## src/rtl/t_ff_bank.sv

```systemverilog
// -----------------------------------------------------------------------------
// t_ff_bank
//   Bank of CHANNELS independent toggle flip-flops with a shared toggle divider.
//   Each channel counts its accepted toggle requests. The channel output inverts
//   on every (div_q+1)-th request, so div_q = 0 behaves as a plain T flip-flop.
//   Per channel, clr wins over set, and set wins over toggle. flip marks a change
//   of out, one cycle after out has moved.
//
// Ports
//   clk       : single clock; all state updates on its rising edge
//   rst       : asynchronous active-high reset
//   toggle    : [CHANNELS] per-channel toggle request
//   set       : [CHANNELS] per-channel synchronous force-to-1
//   clr       : [CHANNELS] per-channel synchronous force-to-0
//   freeze    : global hold; toggle requests are ignored and counts are held
//   div_load  : load strobe for the divide register
//   div_in    : [DIV_W] divide value written on div_load
//   out       : [CHANNELS] registered channel state
//   flip      : [CHANNELS] registered one-cycle pulse after a change of out
//   div_q     : [DIV_W] current divide register value
// -----------------------------------------------------------------------------
module t_ff_bank #(
    parameter int                  CHANNELS  = 8,
    parameter int                  DIV_W     = 4,
    parameter logic [CHANNELS-1:0] POR_VALUE = '0,
    parameter logic [DIV_W-1:0]    DIV_RESET = '0
) (
    input  logic                clk,
    input  logic                rst,
    input  logic [CHANNELS-1:0] toggle,
    input  logic [CHANNELS-1:0] set,
    input  logic [CHANNELS-1:0] clr,
    input  logic                freeze,
    input  logic                div_load,
    input  logic [DIV_W-1:0]    div_in,
    output logic [CHANNELS-1:0] out,
    output logic [CHANNELS-1:0] flip,
    output logic [DIV_W-1:0]    div_q
);

    // Request counters, one per channel. They never exceed div_q.
    logic [DIV_W-1:0]    cnt     [CHANNELS];
    logic [DIV_W-1:0]    cnt_nxt [CHANNELS];
    logic [CHANNELS-1:0] out_nxt;
    // Holds the value of out from before the last edge, so that flip can be
    // produced one cycle after out changes.
    logic [CHANNELS-1:0] out_prev_p1;

    // Counter advance. The counter wraps modulo 2^DIV_W, which is only reached
    // when div_q is all-ones.
    function automatic logic [DIV_W-1:0] cnt_inc(input logic [DIV_W-1:0] c);
        return c + DIV_W'(1);
    endfunction

    always_comb begin
        out_nxt = out;
        for (int i = 0; i < CHANNELS; i++) begin
            cnt_nxt[i] = cnt[i];
            if (clr[i]) begin
                out_nxt[i] = 1'b0;
                cnt_nxt[i] = '0;
            end else if (set[i]) begin
                out_nxt[i] = 1'b1;
                cnt_nxt[i] = '0;
            end else if (div_load) begin
                // A divider change restarts every count and drops the requests
                // of this cycle.
                cnt_nxt[i] = '0;
            end else if (toggle[i] && !freeze) begin
                if (cnt[i] == div_q) begin
                    out_nxt[i] = ~out[i];
                    cnt_nxt[i] = '0;
                end else begin
                    cnt_nxt[i] = cnt_inc(cnt[i]);
                end
            end
        end
    end

    // ---- stage p0: channel state, counters, divide register ----
    // Reset is the only defined start state, so power-up relies on rst.
    always_ff @(posedge clk or posedge rst) begin
        if (rst) begin
            out   <= POR_VALUE;
            div_q <= DIV_RESET;
            for (int i = 0; i < CHANNELS; i++) begin
                cnt[i] <= '0;
            end
        end else begin
            out <= out_nxt;
            if (div_load) begin
                div_q <= div_in;
            end
            for (int i = 0; i < CHANNELS; i++) begin
                cnt[i] <= cnt_nxt[i];
            end
        end
    end

    // ---- stage p1: change detect -> flip pulse ----
    // out_prev_p1 resets to POR_VALUE, matching out, so reset never pulses flip.
    always_ff @(posedge clk or posedge rst) begin
        if (rst) begin
            out_prev_p1 <= POR_VALUE;
            flip        <= '0;
        end else begin
            out_prev_p1 <= out;
            flip        <= out ^ out_prev_p1;
        end
    end

endmodule

```

## config.mk

```make
export PLATFORM = ihp-sg13g2
export DESIGN_NAME = t_ff_bank
export DESIGN_NICKNAME = d
export VERILOG_FILES = /design/src/rtl/t_ff_bank.sv
export SDC_FILE = /design/constraint.sdc
export NUM_CORES = 1
export LEC_CHECK = 0
export BUFFER_PORTS_ARGS = -buffer_cell sg13g2_buf_1
export CAP_MARGIN = 20
export CORE_ASPECT_RATIO = 1.2
export CORE_MARGIN = 24
export CORE_UTILIZATION = 55
export DETAILED_ROUTE_END_ITERATION = 8
export GPL_TIMING_DRIVEN = 0
export PLACE_DENSITY = 0.78
export SYNTH_ARGS = -nofsm -noshare
export SYNTH_HDL_FRONTEND = slang
export SYNTH_SLANG_ARGS = --single-unit
```

## constraint.sdc

```tcl
create_clock -name clk -period 1.9 [get_ports clk]
set_input_delay 0.095 -clock clk [delete_from_list [all_inputs] [get_ports clk]]
set_output_delay 0.095 -clock clk [all_outputs]
set_load 0.03 [all_outputs]
```

Word level (Yosys, flattened, before mapping):

Cells that the tools add are included.

* add/sub/neg operators: 8
* equal/unequal tests: 16
* multiplexer cells: 80
* bitwise gates (word level): 9
* reductions and logical operators: 41

Operator list (count)
* 2-to-1 mux 4 bit: 40
* nonzero test 3 bit: 16
* 2-to-1 mux 1 bit: 40
* adder 4 x 1 -> 4 bit (second input constant): 8
* == test 4 bit: 8
* nonzero test 4 bit: 8
* inequality test 3 bit (second input constant): 8
* AND reduction 3 bit: 8
* logical AND 1 bit: 8
* inverter 1 bit: 8
* bitwise XOR 8 bit: 1
* logical NOT 1 bit: 1

* bits in registers: 60
* input port bits: 32
* output and inout bits: 20
* logic and storage cells: 173

Depth between registers and ports, before layout:

Gate-level depths: netlist of run 1.

* depth after elaboration: 6
* mapped depth: 6
* gate-level depth less buffers: 4

Worst setup path after synthesis of run 1:

Ideal clock, no wire load.

* path kind: register to register
* start point: reg div_q[0]
* end point: reg out[0]
* library setup time: 0.123 ns
* arrival time: 0.873 ns
* data required time: 1.777 ns
* path slack: 0.903 ns
* cell stages (with the launch flop): 7
* buffers on the path: 2
* clock period less this slack: 0.997 ns
* cells stage by stage: dfrbpq_1 > buf_8 > xnor2_1 > nand4_1 > buf_4 > nor4_2 > nor3_1

* longest elaborated chain between the ends: 3

Ends and longest elaborated chain
* start, declared: RTL line 38 `output logic [DIV_W-1:0] div_q`
* start signal, assigned: RTL line 92 `div_q <= div_in;`
* == test 4 bit: RTL line 70 `if (cnt[i] == div_q) begin`
* nonzero test 3 bit (no line)
* AND reduction 3 bit (no line)
* end signal, assigned: RTL line 90 `out <= out_nxt;`
* end, declared: RTL line 36 `output logic [CHANNELS-1:0] out,`

Every way passes these cells.
A chain may end at the register's enable or synchronous reset.

Worst setup path after layout of run 1:

* start point: reg div_q[3]
* end point: reg out[0]

The elaborated chain is that of the path after synthesis.

==> impl_metrics.csv, run 1 <==
group,metric,value,unit
worst_setup_path,crit_fanout,8,
power_and_ir_drop,p_sw_frac,0.185,
power_and_ir_drop,clockPowerShare,0.319,
cts,clk_latency,0.33,ns
power_and_ir_drop,power_frac_comb,0.106,
die,io_pins,52,
timing,hold_viol_final,0,
die,rows,30,
logic_synthesis,synth_xor_area_frac,0.0920,
logic_synthesis,synthTopCellsByCount,"dfrbpq_1 (60), nand2_1 (50), nand3_1 (40)",
die,start_util,0.571,
logic_synthesis,synth_cell_types,24,
logic_synthesis,synth_simple_gate_area_share,0.328,
die,core,11000,sq um
drt,vias,3003,
timing,hold_ws,0.0217,ns
placed_design,place.gp.congestion,0.515,
die,die_x,146,um
logic_synthesis,synthMostInstantiatedCell,"dfrbpq_1",
cts,post-cts-setup-buffers,0,
worst_setup_path,reg2regPathDepth,7,
worst_setup_path,crit_required,2.11,ns
die,tapCellCount,0,
global_route,antenna_found_initial,0,
run_status,status,"finished, violations left",
worst_setup_path,cp.arrival,1.50,ns
drt,wl_per_cell,24.2,um
worst_setup_path,critical_path_class,"reg -> reg",
drt,wl_metal4,273,um
cts,cts.path.max_buffers,2,
timing,rsz0062_at_grt,"false",
power_and_ir_drop,switching_power,0.000583,W
final_layout,area_delta_synth_final,17.4,%
logic_synthesis,synth_comb_area_leader,"simple AND/OR/NAND/NOR gates",
placed_design,hpwl,8690,um
cts,h-tree-depth,4,
timing,clock.fmax,778,MHz
placed_design,place_inst,450,
final_layout,antennaDiodeCount,0,
logic_synthesis,ys.flop_type,"dfrbpq_1",
placed_design,io_buffers,51,
logic_synthesis,syn_area,6310,sq um
timing,finClkSkew,0.00457,ns
logic_synthesis,ys_top_cells_by_area,"dfrbpq_1 (47%), xnor2_1 (7.4%), nand2_1 (5.7%), nand3_1 (5.7%), nor3_1 (4.6%)",
flow_run,maxCapViolCount,0,
timing,period_share,0.676,
drt,drtIter0Drc,165,
logic_synthesis,seq_area_frac_synth,0.466,
timing,fin_crit,1.28,ns
timing,fanout_violations,1,
timing,worst_pin_slew,0.302,ns
power_and_ir_drop,seq_power_share,0.575,
logic_synthesis,synth-warning-count,1,
logic_synthesis,synth_compound_area_frac,0.0506,
global_route,grt_pass1_vias,3039,
cts,cts_root_buffer,"buf_4",
final_layout,final_net_count,513,
worst_setup_path,crit_path_start_kind,"flop",
min_path,hp-class,"in -> reg",
logic_synthesis,syn-instance-count,383,
run_status,violations,"max-fanout violations",
logic_synthesis,syn-num-nets,415,
drt,drt_pass1_iterations,4,
cts,clk_pin_slew,0.03,ns
power_and_ir_drop,p_per_area,425,nW/um^2
logic_synthesis,syn_area_per_cell,16.5,sq um
global_route,grt-ovfl-total,0,
power_and_ir_drop,power_leakage,269,nW
power_and_ir_drop,peakVddDrop,0.00487,V
final_layout,drive_above_1_share,0.0994,
logic_synthesis,netlist.top_cell.by_area,"dfrbpq_1",
worst_setup_path,worst_setup_path_end_kind,"flop",
die,die_h,165,um
logic_synthesis,ys_ff_latch,60,
drt,ant_nets,0,
global_route,grt_max_degree,17,
min_path,min_path_cells,3,
timing,setup_viol_count_final,0,
timing,relSlewSlack,0.880,
logic_synthesis,synth_top_area_frac,0.466,
cts,cts_tree,"built",
drt,wl_metal2,6410,um
timing,drv_slew,0,
drt,drc,0,
cts,cts_made_buffers,17,
cts,clock-sinks,60,
final_layout,instances_no_fill,483,
global_route,grt_util_all_layers,0.0708,
drt,wl_metal3,4990,um
drt,finalWirelength,11700,um
logic_synthesis,synth.area.mux_share,0.0118,
global_route,grt_pass1_wl,19300,um
timing,finalSetupTns,0,ns
drt,viasPerCell,6.22,
power_and_ir_drop,p_int,0.00256,W
die,design.die.area,24100,sq um
[through the flow]
| stage | cell area [sq um] | total power, W | setup slack (ns) | utilization |
|---|---|---|---|---|
| global placement | 6680 | 0.00213 | 0.0947 | 0.605 |
| finish | 7410 | 0.00315 | 0.615 | 0.670 |
| global route | 7410 | 0.00325 | 0.550 | 0.670 |
| detailed placement | 6800 | 0.00215 | 0.450 | 0.615 |
| floorplan | 6310 | 0.00204 | 0.545 | - |
| CTS | 7410 | 0.00316 | 0.621 | 0.670 |
[registers in the layout (all words and copies together) (netlist names)]
signal / count
div_q: 4
cnt: 32
out_prev_p1: 8
out: 8
flip: 8
[cell families after synthesis]
| family | after synthesis |
|---|---|
| AOI/OAI and AO/OA | 32 |
| buffers and inverters | 30 |
| muxes | 4 |
| xor gates and xnor gates | 40 |
| and+or+nand+nor | 217 |
| DFF | 60 |
[per-layer routing]
layer   vias up  global-route usage  share of wire
Metal3       54               0.104           0.43
Metal4        2             0.00255          0.023
Metal1     1575                   -              -
Metal5        -                   0        0.00094
Metal2     1372               0.188           0.55
[cell type report]
class | instances | area, sq um
Fill cell | 551 | 3640
Multi-Input combinational cell | 293 | 3050
Sequential cell | 60 | 2940
Timing Repair Buffer | 79 | 682
Clock buffer | 17 | 392
Buffer | 13 | 234
Inverter | 17 | 92.5
Clock inverter | 4 | 21.8
[critical path: stages (launching register included)]
cell and delay, ns:
dfrbpq_1 0.20, buf_8 0.08, buf_1 0.26, xnor2_1 0.16, nand4_1 0.16, buf_4 0.13
nor4_2 0.11, nor3_1 0.06
[power by group through the flow]
stage          sequential [W]  clock, W  combinational (W)
2_1_floorplan         0.00187         0           0.000170
3_3_place_gp          0.00183         0           0.000303
3_5_place_dp          0.00183         0           0.000320
4_1_cts               0.00181   0.00102           0.000336
5_1_grt               0.00182   0.00108           0.000364
6_report              0.00181   0.00100           0.000332
[path summary, 6_finish.rpt]
check | to | from | slack (ns)
worst max register to register | out[0] | div_q[3] | 0.62
worst max-delay path | out[0] | div_q[3] | 0.62
max in group asynchronous | flip[0] | rst | 1.18
min in group asynchronous | flip[6] | rst | 0.14
worst min-delay path | cnt[28] | set[0] | 0.02
worst min register to register | flip[3] | out_prev_p1[3] | 0.25
[cells in the final DEF, fill, tap and decap left out, types with 2 or more instances in the layout]
master	Yosys	routed
nand2_1	50	50
buf_8	5	21
a21oi_1	16	16
nor3_1	32	32
mux2_1	3	3
nor2b_1	6	6
dlygate4sd3_1	0	12
inv_1	17	21
a21o_1	8	8
buf_1	0	67
nor2_1	14	14
dfrbpq_1	60	60
xor2_1	8	8
nand3b_1	2	2
nor4_2	8	8
nand3_1	40	40
and2_1	22	22
o21ai_1	8	8
nor3_2	8	8
nand4_1	24	24
xnor2_1	32	32
nand2b_1	8	8
or3_1	2	2
buf_4	8	9
[timing repair]
action,CTS,global route
gates resized for setup,0,0
endpoints found under the setup margin,0,0
endpoints found under the hold margin,14,0
hold buffers,12,0
Note: power is estimated with default switching activity, not from simulation.
==> inputs of run 2 (changes only) <==
--- a/config.mk
+++ b/config.mk
@@ -9,7 +9,7 @@
 export CAP_MARGIN = 20
 export CORE_ASPECT_RATIO = 1.2
 export CORE_MARGIN = 24
-export CORE_UTILIZATION = 55
+export CORE_UTILIZATION = 52
 export DETAILED_ROUTE_END_ITERATION = 8
 export GPL_TIMING_DRIVEN = 0
 export PLACE_DENSITY = 0.78
==> constraint.sdc (replaced) <==
create_clock -name clk -period 1 [get_ports clk]
set_input_delay 0.05 -clock clk [delete_from_list [all_inputs] [get_ports clk]]
set_output_delay 0.05 -clock clk [all_outputs]
set_load 0.03 [all_outputs]
==> run 2 against run 1 <==
Clock skew increased by 0.0041 ns. Critical path type unchanged. Fmax is 27% higher. Worst setup slack worse by 0.63 ns. Power grew 93%. Clock-buffer cell count stayed put. Highest routed layer is now Metal4. The run ends with max-fanout violations, negative setup slack unresolved. Critical endpoint is now cnt[28]. Combinational power is 120% higher. Sequential share of layout area fell by 2.1 points. Routed wire length is 9.3% higher. Via count up 5.9%.
==> impl_metrics.csv, run 2 (synthesized netlist as in run 1, its figures left out) <==
group,metric,value,unit
drt,drc,0,
drt,drtIter0Drc,213,
timing,clock.fmax,985,MHz
timing,period_share,1.02,
drt,finalWirelength,12800,um
global_route,grt_util_all_layers,0.0724,
cts,clock-sinks,60,
timing,setup_viol_count_final,3,
placed_design,io_buffers,51,
power_and_ir_drop,switching_power,0.00113,W
drt,wl_per_cell,25.3,um
global_route,grt_pass1_wl,20400,um
worst_setup_path,crit_required,1.21,ns
power_and_ir_drop,p_per_area,775,nW/um^2
global_route,grt_max_degree,17,
cts,cts_made_buffers,17,
cts,h-tree-depth,4,
final_layout,final_net_count,534,
global_route,grt-ovfl-total,0,
power_and_ir_drop,p_sw_frac,0.185,
drt,vias,3181,
final_layout,regMostFlops,"cnt",
power_and_ir_drop,finalPower,0.00607,W
timing,worst_pin_slew,0.275,ns
worst_setup_path,crit_fanout,8,
timing,fin_ws,-0.0151,ns
worst_setup_path,critical_path_class,"reg -> reg",
placed_design,place.gp.congestion,0.521,
cts,cts.path.max_buffers,2,
drt,viasPerCell,6.31,
worst_setup_path,cp.arrival,1.22,ns
power_and_ir_drop,seq_power_share,0.569,
cts,cts_root_buffer,"buf_4",
die,io_pins,52,
timing,rsz0062_at_grt,"true",
die,die_h,169,um
die,tapCellCount,0,
timing,finClkSkew,0.00866,ns
worst_setup_path,slowest_delay,0.23,ns
final_layout,final_cell_mix,"buf_1 (73), dfrbpq_1 (56), nand2_1 (49)",
timing,finalSetupTns,-0.0355,ns
worst_setup_path,worst_setup_path_end_kind,"flop",
die,die_x,149,um
worst_setup_path,crit_slowest_cell,"dfrbpq_2",
drt,ant_nets,0,
final_layout,finish.utilization,0.667,
timing,relSlewSlack,0.890,
cts,cts_tree,"built",
final_layout,drive_above_1_share,0.131,
die,rows,31,
placed_design,place_inst,450,
timing,drv_slew,0,
worst_setup_path,path_cells,"buf_8 -> xnor2_1 -> nand4_1 -> buf_4 -> buf_1 -> nand3b_1 -> a21oi_1",
cts,clk_pin_slew,0.03,ns
final_layout,area_delta_synth_final,24.2,%
global_route,grt_pass1_vias,3100,
die,core,11800,sq um
final_layout,largest_register_ffs,32,
power_and_ir_drop,power_leakage,304,nW
global_route,antenna_found_initial,0,
timing,hold_viol_final,0,
placed_design,hpwl,9100,um
timing,fin_crit,1.02,ns
drt,drt_pass1_iterations,4,
final_layout,instances_no_fill,504,
cts,clk_latency,0.33,ns
die,start_util,0.537,
timing,fanout_violations,1,
flow_run,maxCapViolCount,0,
power_and_ir_drop,clockPowerShare,0.312,
run_status,violations,"max-fanout violations, negative setup slack",
die,design.die.area,25100,sq um
min_path,hp-class,"in -> reg",
final_layout,nFillCells,539,
final_layout,antennaDiodeCount,0,
run_status,status,"finished, violations left",
worst_setup_path,crit_path_start_kind,"flop",
final_layout,final_common_cell,"buf_1",
power_and_ir_drop,p_int,0.00495,W
worst_setup_path,r2r_setup_slack,-0.02,ns
power_and_ir_drop,peakVddDrop,0.00683,V
power_and_ir_drop,power_frac_comb,0.119,
[run 2: cell types whose count changed in the layout (fill, tap and decap cells not counted), moves of 4 or more]
cell / delta
buf_1: +6
dfrbpq_2: +4
nor3_1: -7
dlygate4sd3_1: +11
buf_16: +4
nor3_2: +7
dfrbpq_1: -4
[run 2: worst paths after layout]
check	from	endpoint	depth (start not counted)
max reg2reg	div_q[1]	cnt[28]	7
min in group asynchronous	rst	out_prev_p1[0]	3
max in group asynchronous	rst	cnt[30]	5
min reg2reg	out_prev_p1[7]	flip[7]	1
max	div_q[1]	cnt[28]	7
min	toggle[5]	out[5]	4
[run 2: final cells by class]
cell class                 count  area, sq um  share of cell area
timing repair buffer         104         1140               0.145
inverter                      17         94.3              0.0120
sequential                    60         2950               0.376
buffer                         9          140              0.0178
multi-input combinational    293         3110               0.396
clock buffer                  17          392              0.0500
clock inverter                 4         21.8             0.00278
[run 2: per-layer routing]
layer	wire, um	up-vias	global-route usage	part of all wire
Metal1	-	1619	-	-
Metal2	7100	1440	0.196	0.56
Metal3	4930	122	0.0987	0.39
Metal4	740	0	0.00711	0.058
Metal5	0	-	0	0
[run 2: power groups by stage]
stage | clock [W] | sequential [W] | combinational (W)
after floorplan | 0 | 0.00355 | 0.000323
after global placement | 0 | 0.00347 | 0.000571
after detailed placement | 0 | 0.00347 | 0.000613
after CTS | 0.00192 | 0.00346 | 0.000709
after global routing | 0.00204 | 0.00347 | 0.000780
final | 0.00190 | 0.00346 | 0.000723
[run 2: through the flow]
stage,instance area [sq um],hold slack (ns),setup slack (ns)
6_report,7840,0.00907,-0.0151
2_1_floorplan,6310,0.160,0.00337
5_1_grt,7840,0.00624,-0.0966
3_3_place_gp,6680,0.240,-0.139
4_1_cts,7750,0.000409,-0.00131
3_5_place_dp,6800,0.242,-0.448
[run 2: worst max-delay path: cells and delay by family (launching register included)]
family	cells	cell delay (ns)
buffers and inverters	3	0.29
flip-flops	1	0.23
AND/OR/NAND/NOR	2	0.19
XOR/XNOR	1	0.11
AO/OA/AOI/OAI	1	0.06
[run 2: timing repair]
action / in CTS / in global routing
setup buffers: 9 / 5
hold buffers: 23 / 0
pin swaps: 5 / 40
hold endpoints to repair: 25 / 0
endpoints found under the setup margin: 40 / 26
cloned: 0 / 0
gates resized for setup: 21 / 9
==> inputs of run 3 (changes only) <==
--- a/config.mk
+++ b/config.mk
@@ -12,7 +12,8 @@
 export CORE_UTILIZATION = 52
 export DETAILED_ROUTE_END_ITERATION = 8
 export GPL_TIMING_DRIVEN = 0
-export PLACE_DENSITY = 0.78
+export PLACE_DENSITY = 0.77
+export SLEW_MARGIN = 40
 export SYNTH_ARGS = -nofsm -noshare
 export SYNTH_HDL_FRONTEND = slang
 export SYNTH_SLANG_ARGS = --single-unit
==> constraint.sdc (replaced) <==
create_clock -name clk -period 0.9 [get_ports clk]
set_input_delay 0.045 -clock clk [delete_from_list [all_inputs] [get_ports clk]]
set_output_delay 0.045 -clock clk [all_outputs]
set_load 0.03 [all_outputs]
==> run 3 against run 2 <==
The run still ends with max-fanout violations, negative setup slack unresolved. Die area did not move. Utilization increased by 2.5 points. Sequential cell count is the same.
==> impl_metrics.csv, run 3 (synthesized netlist as in run 1, its figures left out) <==
group,metric,value,unit
cts,cts.path.max_buffers,2,
min_path,hp-class,"in -> reg",
timing,relSlewSlack,0.899,
drt,viasPerCell,6.19,
cts,cts_tree,"built",
placed_design,hpwl,8830,um
global_route,grt_pass1_vias,3164,
timing,clock.fmax,1010,MHz
timing,setup_viol_count_final,21,
timing,finClkSkew,0.00714,ns
final_layout,regMostFlops,"cnt",
drt,wl_per_cell,24.7,um
power_and_ir_drop,p_per_area,863,nW/um^2
timing,period_share,1.10,
worst_setup_path,cp.arrival,1.20,ns
global_route,grt-ovfl-total,0,
flow_run,maxCapViolCount,0,
die,rows,31,
die,io_pins,52,
cts,clock-sinks,60,
final_layout,drive_above_1_share,0.153,
cts,cts_made_buffers,17,
cts,clk_latency,0.34,ns
timing,drv_slew,0,
run_status,status,"finished, violations left",
cts,h-tree-depth,4,
final_layout,instances_no_fill,524,
worst_setup_path,crit_fanout,8,
final_layout,final_common_cell,"buf_1",
placed_design,pre_cts_ws,-0.514,ns
timing,rsz0062_at_grt,"true",
die,die_x,149,um
drt,drtIter0Drc,262,
timing,fin_ws,-0.0885,ns
timing,worst_pin_slew,0.253,ns
worst_setup_path,worst_setup_path_end_kind,"flop",
die,core,11800,sq um
timing,finalSetupTns,-0.781,ns
global_route,grt_max_degree,17,
final_layout,largest_register_ffs,32,
power_and_ir_drop,power_leakage,287,nW
worst_setup_path,critical_path_class,"reg -> reg",
worst_setup_path,reg2regPathDepth,7,
final_layout,final_net_count,543,
placed_design,place_inst,450,
final_layout,final_cell_mix,"buf_1 (82), dfrbpq_1 (56), nand2_1 (46)",
worst_setup_path,r2r_start,"div_q[0]",
drt,finalWirelength,13000,um
die,tapCellCount,0,
final_layout,antennaDiodeCount,0,
cts,cts_root_buffer,"buf_4",
timing,fanout_violations,1,
die,start_util,0.537,
worst_setup_path,critPathLaunch,"div_q[0]",
power_and_ir_drop,peakVddDrop,0.00675,V
final_layout,ff_latch_area,2950,sq um
global_route,grt_util_all_layers,0.0745,
final_layout,area_delta_synth_final,28.9,%
final_layout,multiInputGateArea,3150,sq um
drt,vias,3241,
drt,drt_pass1_iterations,4,
min_path,min_path_cells,4,
final_layout,nFillCells,532,
run_status,violations,"max-fanout violations, negative setup slack",
die,die_h,169,um
drt,drc,0,
timing,hold_viol_final,0,
cts,clk_pin_slew,0.03,ns
min_path,min-delay-start,"toggle[6]",
global_route,antenna_found_initial,0,
timing,fin_crit,0.988,ns
die,design.die.area,25100,sq um
placed_design,place.gp.congestion,0.513,
global_route,grt_pass1_wl,20900,um
placed_design,io_buffers,51,
worst_setup_path,crit_path_start_kind,"flop",
drt,ant_nets,0,
worst_setup_path,crit_required,1.11,ns
==> run 3: final cells by class <==
type | count | share of cell area
clock buffers | 28 | 0.0580
repair buffers | 113 | 0.161
inverters | 17 | 0.0116
plain buffers | 9 | 0.0172
multi-input cells | 293 | 0.387
clock inverters | 4 | 0.00268
flip-flops and latches | 60 | 0.362
==> run 3: power breakdown <==
part	internal (W)	total (W)	switching (W)
combinational	0.000413	0.000861	0.000448
sequential	0.00377	0.00383	0.0000578
clock	0.00149	0.00232	0.000835
total	0.00568	0.00702	0.00134
==> run 3: worst paths after layout <==
path                             endpoint  slack [ns]
min                                out[6]        0.03
min in group asynchronous  out_prev_p1[1]        0.12
max                               cnt[28]       -0.09
max in group asynchronous         flip[4]        0.23
min reg2reg                out_prev_p1[5]        0.25
max reg2reg                       cnt[28]       -0.09
==> run 3: worst max-delay path, stage by stage, from the launching register on <==
cell      delay, ns
dfrbpq_2       0.21
buf_16         0.09
xnor2_1        0.09
nand4_1        0.15
buf_4          0.13
buf_8          0.08
nand3b_1       0.05
a21oi_1        0.06
==> run 3: routing by layer <==
layer / share of wire / track usage / routed length, um / vias to the layer above
Metal5: 0 / 0 / 0 / -
Metal4: 0.042 / 0.00182 / 549 / 0
Metal3: 0.37 / 0.0969 / 4760 / 95
Metal1: - / - / - / 1653
Metal2: 0.59 / 0.213 / 7640 / 1493
==> run 3: repair_timing <==
item | 4_1_cts | 5_1_grt
resized for setup | 26 | 22
gates cloned | 0 | 0
setup buffers | 12 | 7
pin swaps | 26 | 33
hold buffers | 28 | 0
endpoints found under the hold margin | 32 | 0
setup endpoints to repair | 40 | 42
==> run 3: through the flow <==
| step | util | instance area, sq um | hold slack, ns | power, W |
|---|---|---|---|---|
| 3_5_place_dp | 0.579 | 6810 | 0.237 | 0.00454 |
| 4_1_cts | 0.678 | 7970 | 0.000356 | 0.00700 |
| 2_1_floorplan | - | 6320 | 0.159 | 0.00431 |
| 3_3_place_gp | 0.569 | 6690 | 0.237 | 0.00450 |
| 6_report | 0.692 | 8130 | 0.0251 | 0.00702 |
| 5_1_grt | 0.692 | 8130 | 0.00127 | 0.00726 |
